This design was run with modified .lib files in place of the original ASAP7 PDK's. Gate delays, capacitances and power were changed (see the excerpt below), so these are not the results of the original ASAP7. The PDK's .lef, .gds and wire RC files are unchanged.

<file path="src/rtl/op_aut_mc.sv">
// op_aut_mc: multi-cycle MIPS-style datapath (FETCH/DECODE/EXEC/WB) with req/ack instruction fetch.
// Ports: clock/reset (async, active-high); imem_req/imem_addr/imem_ack/imem_data fetch handshake;
// rd_mux_s, write, op2_mux_s, alu_funct, branch_mux_s from the control unit;
// opcode/funct/zero and decode/exec/retire state strobes to the control unit.
// Optional macro OP_AUT_MC_JUMP_EN: opcode 0x02 performs a J-type jump with no register write.
module op_aut_mc #(
  parameter int WIDTH = 32,
  parameter int REGS = 32,
  parameter logic [WIDTH-1:0] RESET_PC = '0
) (
  input  logic             clock,
  input  logic             reset,
  output logic             imem_req,
  output logic [WIDTH-1:0] imem_addr,
  input  logic             imem_ack,
  input  logic [31:0]      imem_data,
  input  logic             rd_mux_s,
  input  logic             write,
  input  logic             op2_mux_s,
  input  logic [5:0]       alu_funct,
  input  logic             branch_mux_s,
  output logic [5:0]       opcode,
  output logic [5:0]       funct,
  output logic             zero,
  output logic             decode,
  output logic             exec,
  output logic             retire
);
  localparam int AW = $clog2(REGS);
  typedef enum logic [1:0] {FETCH, DECODE, EXEC, WB} state_t;
  state_t state_q, state_d;
  logic [WIDTH-1:0] pc_q, pc_d, a_q, a_d, b_q, b_d, alu_q, alu_d;
  logic [31:0] ir_q, ir_d;
  logic [4:0] dest_q, dest_d;
  logic [WIDTH-1:0] rf_q [REGS];
  logic [WIDTH-1:0] imm, op2, res, pc4, rs_v, rt_v;
  logic jmp, we;
`ifdef OP_AUT_MC_JUMP_EN
  assign jmp = ir_q[31:26] == 6'h02;
`else
  assign jmp = 1'b0;
`endif
  // reg[0] is never written and resets to 0, so it reads 0 without a special case
  assign rs_v = (ir_q[25:21] >> AW) == 5'd0 ? rf_q[ir_q[21 +: AW]] : '0;
  assign rt_v = (ir_q[20:16] >> AW) == 5'd0 ? rf_q[ir_q[16 +: AW]] : '0;
  assign imm = {{(WIDTH-16){ir_q[15]}}, ir_q[15:0]};
  assign op2 = op2_mux_s ? imm : b_q;
  assign pc4 = pc_q + {{(WIDTH-3){1'b0}}, 3'd4};
  assign we = state_q == WB && write && !jmp && dest_q != 5'd0 && (dest_q >> AW) == 5'd0;
  assign zero = res == '0;
  assign imem_req = state_q == FETCH;
  assign imem_addr = pc_q;
  assign opcode = ir_q[31:26];
  assign funct = ir_q[5:0];
  assign decode = state_q == DECODE;
  assign exec = state_q == EXEC;
  assign retire = state_q == WB;
  always_comb begin
    res = '0;
    case (alu_funct)
      6'h20: res = a_q + op2;
      6'h22: res = a_q - op2;
      6'h24: res = a_q & op2;
      6'h25: res = a_q | op2;
      6'h26: res = a_q ^ op2;
      6'h27: res = ~(a_q | op2);
      6'h2A: res = {{(WIDTH-1){1'b0}}, $signed(a_q) < $signed(op2)};
      6'h00: res = op2 << ir_q[10:6];
      default: res = '0;
    endcase
  end
  always_comb begin
    state_d = state_q;
    pc_d = pc_q;
    ir_d = ir_q;
    a_d = a_q;
    b_d = b_q;
    alu_d = alu_q;
    dest_d = dest_q;
    case (state_q)
      FETCH: begin
        ir_d = imem_ack ? imem_data : ir_q;
        state_d = imem_ack ? DECODE : FETCH;
      end
      DECODE: begin
        a_d = rs_v;
        b_d = rt_v;
        state_d = EXEC;
      end
      EXEC: begin
        alu_d = res;
        dest_d = rd_mux_s ? ir_q[15:11] : ir_q[20:16];
        pc_d = jmp ? {pc4[WIDTH-1:28], ir_q[25:0], 2'b00} : branch_mux_s ? pc4 + (imm << 2) : pc4;
        state_d = WB;
      end
      default: state_d = FETCH;
    endcase
  end
  always_ff @(posedge clock or posedge reset) begin
    if (reset) begin
      state_q <= FETCH;
      pc_q <= RESET_PC;
      ir_q <= '0;
      a_q <= '0;
      b_q <= '0;
      alu_q <= '0;
      dest_q <= '0;
    end else begin
      state_q <= state_d;
      pc_q <= pc_d;
      ir_q <= ir_d;
      a_q <= a_d;
      b_q <= b_d;
      alu_q <= alu_d;
      dest_q <= dest_d;
    end
  end
  always_ff @(posedge clock or posedge reset) begin
    if (reset) begin
      for (int i = 0; i < REGS; i++) rf_q[i] <= '0;
    end else if (we) begin
      rf_q[dest_q[AW-1:0]] <= alu_q;
    end
  end
endmodule
</file>
<file path="config.mk">
export PLATFORM = asap7
export DESIGN_NAME = op_aut_mc
export DESIGN_NICKNAME = d
export VERILOG_FILES = /design/src/rtl/op_aut_mc.sv
export SDC_FILE = /design/constraint.sdc
export NUM_CORES = 2
export LEC_CHECK = 0
export BC_NLDM_LIB_FILES = /design/modified/asap7sc7p5t_AO_RVT_FF_nldm_211120.lib /design/modified/asap7sc7p5t_INVBUF_RVT_FF_nldm_220122.lib /design/modified/asap7sc7p5t_OA_RVT_FF_nldm_211120.lib /design/modified/asap7sc7p5t_SIMPLE_RVT_FF_nldm_211120.lib /design/modified/asap7sc7p5t_SEQ_RVT_FF_nldm_220123.lib
export BUFFER_PORTS_ARGS = -buffer_cell BUFx2_ASAP7_75t_R
export CAP_MARGIN = 10
export CORE_MARGIN = 3
export CORE_UTILIZATION = 45
export CORNER = BC
export DETAILED_ROUTE_END_ITERATION = 8
export HOLD_SLACK_MARGIN = 15.0
export SKIP_CTS_REPAIR_TIMING = 1
export SKIP_LAST_GASP = 1
export SLEW_MARGIN = 20
export SYNTH_ARGS = -nofsm -noshare
export SYNTH_HDL_FRONTEND = slang
export SYNTH_SLANG_ARGS = --single-unit
</file>
<file path="constraint.sdc">
# times in ps, capacitances in fF
create_clock -name clock -period 1360 [get_ports clock]
set_input_delay 68 -clock clock [delete_from_list [all_inputs] [get_ports clock]]
set_output_delay 68 -clock clock [all_outputs]
set_load 10 [all_outputs]
</file>
<file path="asap7_excerpts/config.mk">
# From asap7/config.mk (excerpt)
# A value set with ?= is a default, which the design's own settings replace.
export DONT_USE_CELLS          = *x1p*_ASAP7* *xp*_ASAP7*
export DONT_USE_CELLS          += SDF* ICG*
export MIN_ROUTING_LAYER       ?= M2
export MIN_CLK_ROUTING_LAYER   ?= M4
export MAX_ROUTING_LAYER       ?= M7
</file>
<file path="asap7_excerpts/tech.lef">
# From asap7/lef/asap7_tech_1x_201209.lef (excerpt)
LAYER M1
  TYPE ROUTING ;
  DIRECTION VERTICAL ;
  PITCH 0.036 ;
  WIDTH 0.018 ;
END M1
LAYER M2
  TYPE ROUTING ;
  DIRECTION HORIZONTAL ;
  WIDTH 0.018 ;
  PITCH 0.045 0.036 ;
END M2
LAYER M3
  TYPE ROUTING ;
  DIRECTION VERTICAL ;
  PITCH 0.036 ;
  WIDTH 0.018 ;
END M3
LAYER M4
  TYPE ROUTING ;
  DIRECTION HORIZONTAL ;
  PITCH 0.048 ;
  WIDTH 0.024 ;
END M4
LAYER M5
  TYPE ROUTING ;
  DIRECTION VERTICAL ;
  PITCH 0.048 ;
  WIDTH 0.024 ;
END M5
LAYER M6
  TYPE ROUTING ;
  DIRECTION HORIZONTAL ;
  PITCH 0.064 ;
  WIDTH 0.032 ;
END M6
LAYER M7
  TYPE ROUTING ;
  DIRECTION VERTICAL ;
  PITCH 0.064 ;
  WIDTH 0.032 ;
  TYPE ROUTING ;
  DIRECTION VERTICAL ;
END M7
# From asap7/lef/asap7sc7p5t_28_R_1x_220121a.lef (excerpt)
SITE asap7sc7p5t
  CLASS CORE ;
  SIZE 0.054 BY 0.270 ;
END asap7sc7p5t
</file>
<file path="asap7_excerpts/setRC.tcl">
# From asap7/setRC.tcl (excerpt)
# Resistance in kohm and capacitance in fF, per um of wire. Final timing uses extracted values instead.
set_layer_rc -layer M2 -resistance 4.62311E-02 -capacitance 1.84542E-01
set_layer_rc -layer M3 -resistance 3.63251E-02 -capacitance 1.53955E-01
set_layer_rc -layer M4 -resistance 2.03083E-02 -capacitance 1.89434E-01
set_layer_rc -layer M5 -resistance 1.93005E-02 -capacitance 1.71593E-01
set_layer_rc -layer M6 -resistance 1.18619E-02 -capacitance 1.76146E-01
set_layer_rc -layer M7 -resistance 1.25311E-02 -capacitance 1.47030E-01
set_wire_rc -signal -resistance 3.23151E-02 -capacitance 1.73323E-01
set_wire_rc -clock -resistance 5.13971E-02 -capacitance 1.44549E-01
</file>
<file path="asap7_excerpts/modified/cells.lib">
/* modified .lib: these are not the original PDK's values */
/* An excerpt, not the whole library; the values are the modified ones that the flow read. It holds,
   for a selection of cell families, the type with the most instances after synthesis. Some cells of
   the worst setup path after layout are included. Delay tables are given for some arcs of that
   path, cut to the rows and columns near its slews and loads. Further tables are examples, with
   their first few index points only. Units and nominal conditions, the same in each file, are given
   once. Everything else is left out. */
/* /design/modified/asap7sc7p5t_AO_RVT_FF_nldm_211120.lib (modified) */
library (asap7sc7p5t_AO_RVT_FF_nldm_211120) {
  delay_model : table_lookup;
  capacitive_load_unit (1,ff);
  leakage_power_unit : "1pW";
  time_unit : "1ps";
  voltage_unit : "1V";
  nom_voltage : 0.77;
  lu_table_template (delay_template_7x7_x1) {
    variable_1 : input_net_transition;
    variable_2 : total_output_net_capacitance;
  }
  power_lut_template (power_template_7x7_x1) {
    variable_1 : input_transition_time;
    variable_2 : total_output_net_capacitance;
  }
  cell (AOI21x1_ASAP7_75t_R) {
    area : 0.11664;
    leakage_power () {
      value : 75.945;
    }
    pin (Y) {
      direction : output;
      function : "(!A1 * !B) + (!A2 * !B)";
      timing () {
        related_pin : "A2";
        timing_sense : negative_unate;
        timing_type : combinational;
        cell_rise (delay_template_7x7_x1) {
          index_1 ("80, 160");
          index_2 ("5.76, 11.52");
          values ( \
            "18.734, 27.4263", \
            "24.213, 34.4983" \
          );
        }
      }
      internal_power () {
        related_pin : "B";
        when : "(!A1 * !A2)";
        rise_power (power_template_7x7_x1) {
          index_1 ("5, 10");
          index_2 ("0.36, 0.72");
          values ( \
            "0.610624, 0.619614", \
            "0.600348, 0.605336" \
          );
        }
      }
    }
    pin (A1) {
      direction : input;
      capacitance : 1.14061;
    }
    pin (A2) {
      direction : input;
      capacitance : 1.00259;
    }
    pin (B) {
      direction : input;
      capacitance : 1.14229;
    }
  }
}
/* /design/modified/asap7sc7p5t_INVBUF_RVT_FF_nldm_220122.lib (modified) */
library (asap7sc7p5t_INVBUF_RVT_FF_nldm_211120) {
  lu_table_template (delay_template_7x7_x1) {
    variable_1 : input_net_transition;
    variable_2 : total_output_net_capacitance;
  }
  cell (BUFx2_ASAP7_75t_R) {
    area : 0.0729;
    leakage_power () {
      value : 63.4944;
    }
    pin (Y) {
      direction : output;
      function : "A";
      timing () {
        related_pin : "A";
        timing_sense : positive_unate;
        timing_type : combinational;
        cell_rise (delay_template_7x7_x1) {
          index_1 ("5, 10");
          index_2 ("5.76, 11.52, 23.04, 46.08, 92.16");
          values ( \
            "12.5105, 17.5545, 27.4702, 47.2253, 86.6801", \
            "13.5106, 18.5537, 28.4666, 48.2193, 87.6798" \
          );
        }
      }
    }
    pin (A) {
      direction : input;
      capacitance : 0.450093;
    }
  }
  cell (INVx1_ASAP7_75t_R) {
    area : 0.04374;
    leakage_power () {
      value : 43.3795;
    }
    pin (Y) {
      direction : output;
      function : "!A";
    }
    pin (A) {
      direction : input;
      capacitance : 0.60167;
    }
  }
  cell (INVx2_ASAP7_75t_R) {
    area : 0.05832;
    pin (Y) {
      direction : output;
      function : "!A";
      timing () {
        related_pin : "A";
        timing_sense : negative_unate;
        timing_type : combinational;
        cell_fall (delay_template_7x7_x1) {
          index_1 ("80, 160");
          index_2 ("23.04, 46.08");
          values ( \
            "28.0021, 42.5297", \
            "36.5917, 55.3765" \
          );
        }
      }
    }
    pin (A) {
      direction : input;
      capacitance : 1.162;
    }
  }
}
/* /design/modified/asap7sc7p5t_OA_RVT_FF_nldm_211120.lib (modified) */
library (asap7sc7p5t_OA_RVT_FF_nldm_211120) {
  lu_table_template (delay_template_7x7_x1) {
    variable_1 : input_net_transition;
    variable_2 : total_output_net_capacitance;
  }
  power_lut_template (power_template_7x7_x1) {
    variable_1 : input_transition_time;
    variable_2 : total_output_net_capacitance;
  }
  cell (OA211x2_ASAP7_75t_R) {
    area : 0.11664;
    leakage_power () {
      value : 106.574;
    }
    pin (Y) {
      direction : output;
      function : "(A1 * B * C) + (A2 * B * C)";
      timing () {
        related_pin : "A2";
        timing_sense : positive_unate;
        timing_type : combinational;
        cell_rise (delay_template_7x7_x1) {
          index_1 ("5, 10, 20");
          index_2 ("1.44, 2.88");
          values ( \
            "15.5071, 17.8893", \
            "16.4926, 18.8384", \
            "18.8151, 21.1451" \
          );
        }
      }
      internal_power () {
        related_pin : "C";
        when : "(!A1 * A2 * B)";
        rise_power (power_template_7x7_x1) {
          index_1 ("5, 10, 20");
          index_2 ("1.44, 2.88");
          values ( \
            "0.432949, 0.444267", \
            "0.428934, 0.439869", \
            "0.423951, 0.433189" \
          );
        }
      }
    }
    pin (A1) {
      direction : input;
      capacitance : 0.470814;
    }
    pin (A2) {
      direction : input;
      capacitance : 0.496265;
    }
    pin (B) {
      direction : input;
      capacitance : 0.380205;
    }
    pin (C) {
      direction : input;
      capacitance : 0.389117;
    }
  }
}
/* /design/modified/asap7sc7p5t_SIMPLE_RVT_FF_nldm_211120.lib (modified) */
library (asap7sc7p5t_SIMPLE_RVT_FF_nldm_250407) {
  lu_table_template (delay_template_7x7) {
    variable_1 : input_net_transition;
    variable_2 : total_output_net_capacitance;
  }
  cell (AND3x1_ASAP7_75t_R) {
    area : 0.08748;
    cell_leakage_power : 85.7615;
    leakage_power () {
      value : 85.7615;
    }
    pin (Y) {
      direction : output;
      function : "(A * B * C)";
    }
    pin (A) {
      direction : input;
      capacitance : 0.529191;
    }
    pin (B) {
      direction : input;
      capacitance : 0.496082;
    }
    pin (C) {
      direction : input;
      capacitance : 0.522788;
    }
  }
  cell (AND5x1_ASAP7_75t_R) {
    area : 0.11664;
    pin (Y) {
      direction : output;
      function : "(A * B * C * D * E)";
      timing () {
        related_pin : "D";
        timing_sense : positive_unate;
        timing_type : combinational;
        cell_rise (delay_template_7x7) {
          index_1 ("5, 10, 20");
          index_2 ("5.76, 11.52, 23.04");
          values ( \
            "21.4593, 29.418, 44.6519", \
            "21.8413, 29.8079, 45.0497", \
            "22.5034, 30.4597, 45.7025" \
          );
        }
      }
    }
    pin (A) {
      direction : input;
      capacitance : 0.458283;
    }
    pin (B) {
      direction : input;
      capacitance : 0.422042;
    }
    pin (C) {
      direction : input;
      capacitance : 0.420897;
    }
    pin (D) {
      direction : input;
      capacitance : 0.420636;
    }
    pin (E) {
      direction : input;
      capacitance : 0.453928;
    }
  }
  cell (MAJx2_ASAP7_75t_R) {
    area : 0.13122;
    cell_leakage_power : 108.554;
    leakage_power () {
      value : 108.554;
    }
    pin (Y) {
      direction : output;
      function : "(A * B) + (A * C) + (B * C)";
      timing () {
        related_pin : "A";
        timing_sense : positive_unate;
        timing_type : combinational;
        cell_rise (delay_template_7x7) {
          index_1 ("5, 10, 20");
          index_2 ("1.44, 2.88, 5.76");
          values ( \
            "9.71256, 11.2152, 13.7858", \
            "10.5567, 12.057, 14.6214", \
            "12.2265, 13.7224, 16.2808" \
          );
        }
      }
    }
    pin (A) {
      direction : input;
      capacitance : 0.567677;
    }
    pin (B) {
      direction : input;
      capacitance : 1.0756;
    }
    pin (C) {
      direction : input;
      capacitance : 0.926272;
    }
  }
  cell (NAND2x1_ASAP7_75t_R) {
    area : 0.08748;
    cell_leakage_power : 55.4973;
    leakage_power () {
      value : 55.4973;
    }
    pin (Y) {
      direction : output;
      function : "(!A) + (!B)";
      timing () {
        related_pin : "A";
        timing_sense : negative_unate;
        timing_type : combinational;
        cell_rise (delay_template_7x7) {
          index_1 ("5, 10");
          index_2 ("0.72, 1.44");
          values ( \
            "5.81621, 7.3179", \
            "7.04549, 8.55615" \
          );
        }
      }
    }
    pin (A) {
      direction : input;
      capacitance : 0.809235;
    }
    pin (B) {
      direction : input;
      capacitance : 0.810412;
    }
  }
  cell (NOR2x1_ASAP7_75t_R) {
    area : 0.08748;
    cell_leakage_power : 47.2491;
    leakage_power () {
      value : 47.2491;
    }
    pin (Y) {
      direction : output;
      function : "(!A * !B)";
      timing () {
        related_pin : "A";
        timing_sense : negative_unate;
        timing_type : combinational;
        cell_rise (delay_template_7x7) {
          index_1 ("5, 10, 20");
          index_2 ("0.72, 1.44");
          values ( \
            "4.25595, 5.44087", \
            "5.02041, 6.24315", \
            "6.00528, 7.46313" \
          );
        }
      }
    }
    pin (A) {
      direction : input;
      capacitance : 0.871552;
    }
    pin (B) {
      direction : input;
      capacitance : 0.883352;
    }
  }
  cell (OR3x1_ASAP7_75t_R) {
    area : 0.08748;
    cell_leakage_power : 54.605;
    leakage_power () {
      value : 54.605;
    }
    pin (Y) {
      direction : output;
      function : "(A) + (B) + (C)";
      timing () {
        related_pin : "C";
        timing_sense : positive_unate;
        timing_type : combinational;
        cell_fall (delay_template_7x7) {
          index_1 ("10, 20, 40");
          index_2 ("0.72, 1.44");
          values ( \
            "13.8238, 15.5431", \
            "14.9646, 16.676", \
            "16.6738, 18.4417" \
          );
        }
      }
    }
    pin (A) {
      direction : input;
      capacitance : 0.627547;
    }
    pin (B) {
      direction : input;
      capacitance : 0.58866;
    }
    pin (C) {
      direction : input;
      capacitance : 0.620417;
    }
  }
  cell (TIEHIx1_ASAP7_75t_R) {
    area : 0.04374;
    cell_leakage_power : 1.02917;
    leakage_power () {
      value : 1.02917;
    }
    pin (H) {
      direction : output;
      function : "1";
    }
  }
  cell (XNOR2x1_ASAP7_75t_R) {
    area : 0.17496;
    pin (Y) {
      direction : output;
      function : "(A * B) + (!A * !B)";
      timing () {
        related_pin : "B";
        timing_sense : non_unate;
        timing_type : combinational;
        cell_rise (delay_template_7x7) {
          index_1 ("5, 10");
          index_2 ("0.72, 1.44");
          values ( \
            "6.36612, 8.01543", \
            "7.39287, 9.0321" \
          );
        }
      }
    }
    pin (A) {
      direction : input;
      capacitance : 1.41222;
    }
    pin (B) {
      direction : input;
      capacitance : 1.42736;
    }
  }
  cell (XNOR2x2_ASAP7_75t_R) {
    area : 0.16038;
    cell_leakage_power : 214.567;
    leakage_power () {
      value : 214.567;
    }
    pin (Y) {
      direction : output;
      function : "(A * B) + (!A * !B)";
    }
    pin (A) {
      direction : input;
      capacitance : 0.909082;
    }
    pin (B) {
      direction : input;
      capacitance : 0.852046;
    }
  }
}
/* /design/modified/asap7sc7p5t_SEQ_RVT_FF_nldm_220123.lib (modified) */
library (asap7sc7p5t_SEQ_RVT_FF_nldm_220123) {
  lu_table_template (delay_template_7x7) {
    variable_1 : input_net_transition;
    variable_2 : total_output_net_capacitance;
  }
  power_lut_template (passive_power_template_7x1) {
    variable_1 : input_transition_time;
  }
  cell (DFFASRHQNx1_ASAP7_75t_R) {
    area : 0.37908;
    leakage_power () {
      value : 143.003;
    }
    pin (QN) {
      direction : output;
      function : "IQN";
      timing () {
        related_pin : "CLK";
        timing_sense : non_unate;
        timing_type : rising_edge;
        cell_rise (delay_template_7x7) {
          index_1 ("5, 10, 20");
          index_2 ("0.72, 1.44");
          values ( \
            "28.8162, 31.5711", \
            "29.998, 32.7608", \
            "32.1101, 34.8732" \
          );
        }
      }
    }
    pin (CLK) {
      direction : input;
      capacitance : 0.412585;
      internal_power () {
        when : "(!D * !RESETN * !SETN * !QN)";
        rise_power (passive_power_template_7x1) {
          index_1 ("5, 10");
          values ( \
            "0.37464, 0.369219" \
          );
        }
      }
    }
    pin (D) {
      direction : input;
      capacitance : 0.511212;
    }
    pin (RESETN) {
      direction : input;
      capacitance : 0.658385;
    }
    pin (SETN) {
      direction : input;
      capacitance : 0.954857;
    }
    ff (IQN,IQNN) {
      clear : "!SETN";
      clocked_on : "CLK";
      next_state : "!D";
      preset : "!RESETN";
    }
  }
}
</file>
Results with the modified .lib:
Use of the excerpt's cells after synthesis
{ "synth_cells_by_type": {"columns": ["cell_type", "n", "total_area_um2"], "rows": [
  ["DFFASRHQNx1", 1157, 438.596],
  ["NAND2x1", 1092, 95.528],
  ["OA211x2", 1087, 126.788],
  ["AND3x1", 1042, 91.154],
  ["BUFx2", 1015, 73.994],
  ["AOI21x1", 932, 108.708],
  ["INVx1", 618, 27.031],
  ["OR3x1", 540, 47.239],
  ["NOR2x1", 241, 21.083],
  ["XNOR2x2", 124, 19.887],
  ["MAJx2", 54, 7.086],
  ["AND5x1", 10, 1.166],
  ["XNOR2x1", 8, 1.400],
  ["INVx2", 1, 0.058],
  ["TIEHIx1", 1, 0.044],
  ["types not in the excerpt (36)", 1693, 176.389],
  ["total", 9615, 1236.151]
]} }

Slew, load and delay along the final worst setup path
With extracted wires. A load is pins plus wire; the timer also models wire resistance, so a delay can differ from the table's value at that load.
{ "layout_launch": {"kind": "input port to output port", "input_arrival_ps": 68.0} }
{ "layout_arcs": {"columns": ["cell_type", "pins", "edge_in_out", "input_wire_delay_ps", "in_slew_ps", "load_fF", "cell_delay_ps", "t_out_ps"], "rows": [
  ["BUFx2", "A -> Y", "rise -> rise", 0.2, 0.6, 58.49, 34.4, 102.6],
  ["INVx2", "A -> Y", "rise -> fall", 26.8, 152.1, 39.39, 41.6, 171.0],
  ["AOI21x1", "A2 -> Y", "fall -> rise", 8.3, 83.0, 11.43, 26.6, 205.9],
  ["XNOR2x2", "B -> Y", "rise -> fall", 1.6, 43.1, 5.92, 31.7, 239.1],
  ["OR4x1", "A -> Y", "fall -> fall", 0.6, 18.0, 1.70, 19.1, 258.8],
  ["OR3x1", "C -> Y", "fall -> fall", 0.2, 10.6, 0.53, 13.4, 272.5],
  ["OA211x2", "B -> Y", "fall -> fall", 0.0, 5.0, 2.38, 22.3, 294.8],
  ["OA211x2", "A1 -> Y", "fall -> fall", 0.6, 11.6, 4.63, 23.7, 319.1],
  ["OA31x2", "A1 -> Y", "fall -> fall", 0.7, 16.7, 1.58, 15.9, 335.8],
  ["XNOR2x1", "B -> Y", "fall -> rise", 0.1, 8.3, 0.67, 6.9, 342.9],
  ["OA211x2", "A2 -> Y", "rise -> rise", 0.1, 13.3, 1.69, 17.6, 360.5],
  ["AND5x1", "D -> Y", "rise -> rise", 0.3, 10.4, 0.52, 14.6, 375.4],
  ["AND5x1", "D -> Y", "rise -> rise", 0.0, 5.5, 1.03, 14.9, 390.4],
  ["AND2x2", "A -> Y", "rise -> rise", 0.2, 6.9, 2.51, 8.2, 398.7],
  ["BUFx2", "A -> Y", "rise -> rise", 0.8, 6.6, 10.30, 15.7, 415.3]
]} }
{ "layout_capture": {"arrival_time_ps": 417.1, "t_required_ps": 1292.0, "setup_slack_ps": 874.9} }

Results with the modified .lib:
==> results.txt <==
----------------------------------------------------
[Status]
  Result of the run ... complete, no violations

[Routing]
  Length of routed wiring on M2 ... 13800 microns
  Routed wire length ... 39200 microns
  Antenna Violating Nets Remaining ... 0
  M4 Routed Length ... 5710 microns
  DRT Pass-1 Iters ... 6
  M3 wirelength from detailed routing ... 19000 microns
  Number of design-rule violations left by the first detailed-router iteration ... around 3000
  Via density per instance ... between 9 and 10
  DRC violations left ... 0
  Drt wl/cell ... between 3 and 4 microns
  Routed via count ... 100000

[CTS]
  Clock edge transition at the registers on the reported setup and hold paths ... 10 ps
  Sinks on the clock net ... 1157
  Number of levels in the clock H-tree ... 3
  Clock tree from TritonCTS ... done
  Clock buffer count from CTS ... 77
  Root Driver ... BUFx16f
  Max Root-Sink Buffers ... 3
  Clock insertion delay at the later pin of the skew report ... 54 ps

[Setup path]
  Crit Path Category ... primary input to output pin
  Critical register-to-register path startpoint ... ir_q[17]
  Capture point of the worst path ... zero
  Startpoint class of the critical path ... primary input
  Maximum fanout along the worst path ... 75
  R2r endpoint ... b_q[24]
  Cell with the largest stage delay on the worst path ... INVx2
  Cell chain of the critical path ... BUFx2 > INVx2 > AOI21x1 > XNOR2x2 > OR4x1 > OR3x1 > OA211x2 > OA211x2 > OA31x2 > XNOR2x1 > OA211x2 > AND5x1 > AND5x1 > AND2x2 > BUFx2
  Max stage delay on crit path ... 42 ps
  Most frequent CP cell ... OA211x2
  CP Capture Type ... output pin
  Reg-to-reg setup timing slack ... around 900 ps
  R2r worst-path depth ... 10
  Worst setup path start ... op2_mux_s
  Required time reported for the critical path endpoint ... approximately 1300 ps
  Worst path arrival time ... 417 ps

[Global routing]
  Global-route wire length before repair ... 55100 microns
  Via count of the first global-routing pass ... roughly 84000
  Maximum number of pins on one net before global-route repair ... 149
  Global-route total usage across every layer ... 13.1%
  Remaining global-route overflow ... 0

[Power and ir drop]
  Lkg Pwr ... 717 nW
  Peak supply drop ... between 3 and 4 mV
  Total power ... 12.4 mW
  Net Switching ... 4.00 mW
  Relative contribution of the clock network to total power ... 16.6%
  Fraction of power spent switching nets ... about 32%
  Portion of total power attributed to sequential cells ... 24.8%
  Combinational group share of total power ... 58.6%
  Internal power summed over all cells ... 8.44 mW
  Power per cell area ... 9610 nW/um^2

[Floorplanning]
  Rows ... 193
  Die X-Extent ... approximately 58 microns
  Top-Level Pins ... 94
  Area of the placeable core ... ~2700 sq um
  Die height ... 58.4 microns
  Initial core utilization ... between 40 and 50%
  Area of the die ... 3410 sq um

[Synthesis]
  Count of yosys warnings during synthesis ... 1
  Dominant synthesized flop cell ... DFFASRHQNx1
  Mean cell area of the mapped netlist ... approximately 0.13 sq um
  Flip-flop and latch count after synthesis ... 1157
  Ys async rst share ... 100%
  Share of synthesized area occupied by flip-flops and latches ... 35.5%
  Post-Synthesis Cells ... 9615
  Cell area after synthesis ... 1240 sq um
  Distinct cell type count of the synthesized netlist ... 51

[Layout]
  Area added between synthesis and finish ... 4.75%
  Commonest non-fill, non-tap cells in the layout ... DFFASRHQNx1 (1157), TIEHIx1 (1157), NAND2x1 (1092)
  Fraction of layout cells with a size suffix above 1 ... approximately a quarter
  Antenna Diode Count ... 0
  Post-layout util ... 47.4%
  Number of nets in the final layout ... 10100
  Final design instance area without fill ... 1290 sq um

[Placement]
  Post-DP Area ... 1250 sq um
  Count of buffers from port buffering ... 91
  Pre-CTS setup slack ... 889 ps
  Final weighted congestion of routability-driven global placement ... 0.638
  Detailed placer's ending HPWL ... 23200 microns

[Timing]
  Finish-stage setup viols ... 0
  Worst clock skew ... around 9.1 ps
  Minimum clock period ... 485 ps
  Portion of the clock cycle consumed by the worst path in the final layout ... 35.7%
  Fin worst setup slack ... approximately 870 ps
  Slew at the pin closest to its max-slew limit ... between 300 and 400 ps
  Achievable Freq ... between 2000 and 2500 MHz
  Sum of negative setup slack ... 0 ps
  Unrepaired setup endpoints after global routing ... false
  Number of hold violations in the final report ... 0
  Count of final max-slew check failures ... 0
  Max-slew headroom at the worst pin ... 4.72%

[Run]
  Number of max-cap violations ... 0

[Hold path]
  Class of the most critical hold timing path ... primary input to flip-flop

----------------------------------------------------
[critical path, delay by kind of cell]
family                 cells  cell delay, ps
AO/OA/AOI/OAI              5             106
XOR/XNOR                   2              39
buffers and inverters      3              92
AND/OR/NAND/NOR            5              70
[layout make-up]
class / instances / area, sq um
tie: 1159 / 50.7
clock buffer: 101 / 37.4
inverter: 619 / 27.2
tap: 581 / 16.9
fill: 14000 / 1430
sequential: 1157 / 439
clock inverter: 41 / 4.26
multi-input combinational: 6801 / 694
timing repair buffer: 237 / 25.4
[Yosys cell counts, types with 124 or more instances]
| library cell | n | area [sq um] |
|---|---|---|
| AOI21x1 | 932 | 109 |
| OR3x1 | 540 | 47.2 |
| BUFx2 | 1015 | 74.0 |
| XNOR2x2 | 124 | 19.9 |
| OA211x2 | 1087 | 127 |
| INVx1 | 618 | 27.0 |
| AO21x1 | 536 | 46.9 |
| OA21x2 | 375 | 38.3 |
| OR2x2 | 138 | 12.1 |
| NAND2x1 | 1092 | 95.5 |
| AND3x1 | 1042 | 91.2 |
| NOR2x1 | 241 | 21.1 |
| AND2x2 | 223 | 19.5 |
| DFFASRHQNx1 | 1157 | 439 |
[per-layer routing]
layer	up-vias	GRT usage, %	share of wire [%]
M7	-	0	0
M6	0	0	0.0077
M5	6	1.71	1.8
M4	467	4.15	15
M3	8554	26.6	48
M2	57800	31.1	35
M1	33400	-	-
[through the flow]
step	hold WS (ps)	cells
after floorplan	26.1	10800
after global placement	26.6	10500
after detailed placement	26.7	10500
after CTS	5.56	10700
after global routing	16.3	10700
final	22.8	10700
[state kept, by name (all words and copies together) (netlist names)]
signal	cells
rf_q	992
imem_addr	30
dest_q	5
alu_q	32
b_q	32
ir_q	32
state_q	2
a_q	32
[power groups by stage]
stage / Sequential [mW] / Combinational (mW) / Clock, mW
2_1_floorplan: 2.89 / 6.94 / 0
3_3_place_gp: 3.10 / 7.07 / 0
3_5_place_dp: 3.11 / 7.12 / 0
4_1_cts: 3.08 / 7.13 / 2.06
5_1_grt: 3.12 / 7.45 / 2.10
6_report: 3.09 / 7.29 / 2.06
[logic make-up after synthesis]
kind of cell | after synthesis | share of synthesized area [%]
simple gates | 3384 | 24.2
compound gates | 3201 | 29.2
buf+inv | 1655 | 8.36
flops | 1157 | 35.5
xor+xnor | 158 | 2.06
fa+ha+maj | 58 | 0.639
other cells | 2 | 0.00708
[worst min path at each step]
stage	end	startpoint	slack (ps)	cells after the start
final	ir_q[14]	imem_data[14]	23	3
after CTS	ir_q[14]	imem_data[14]	6	3
after global placement	rf_q[289]	rf_q[289]	27	1
after global routing	ir_q[14]	imem_data[14]	16	3
after detailed placement	rf_q[573]	rf_q[573]	27	1
after floorplan	rf_q[160]	rf_q[160]	26	1
No activity file was read; power rests on OpenSTA's default activity.
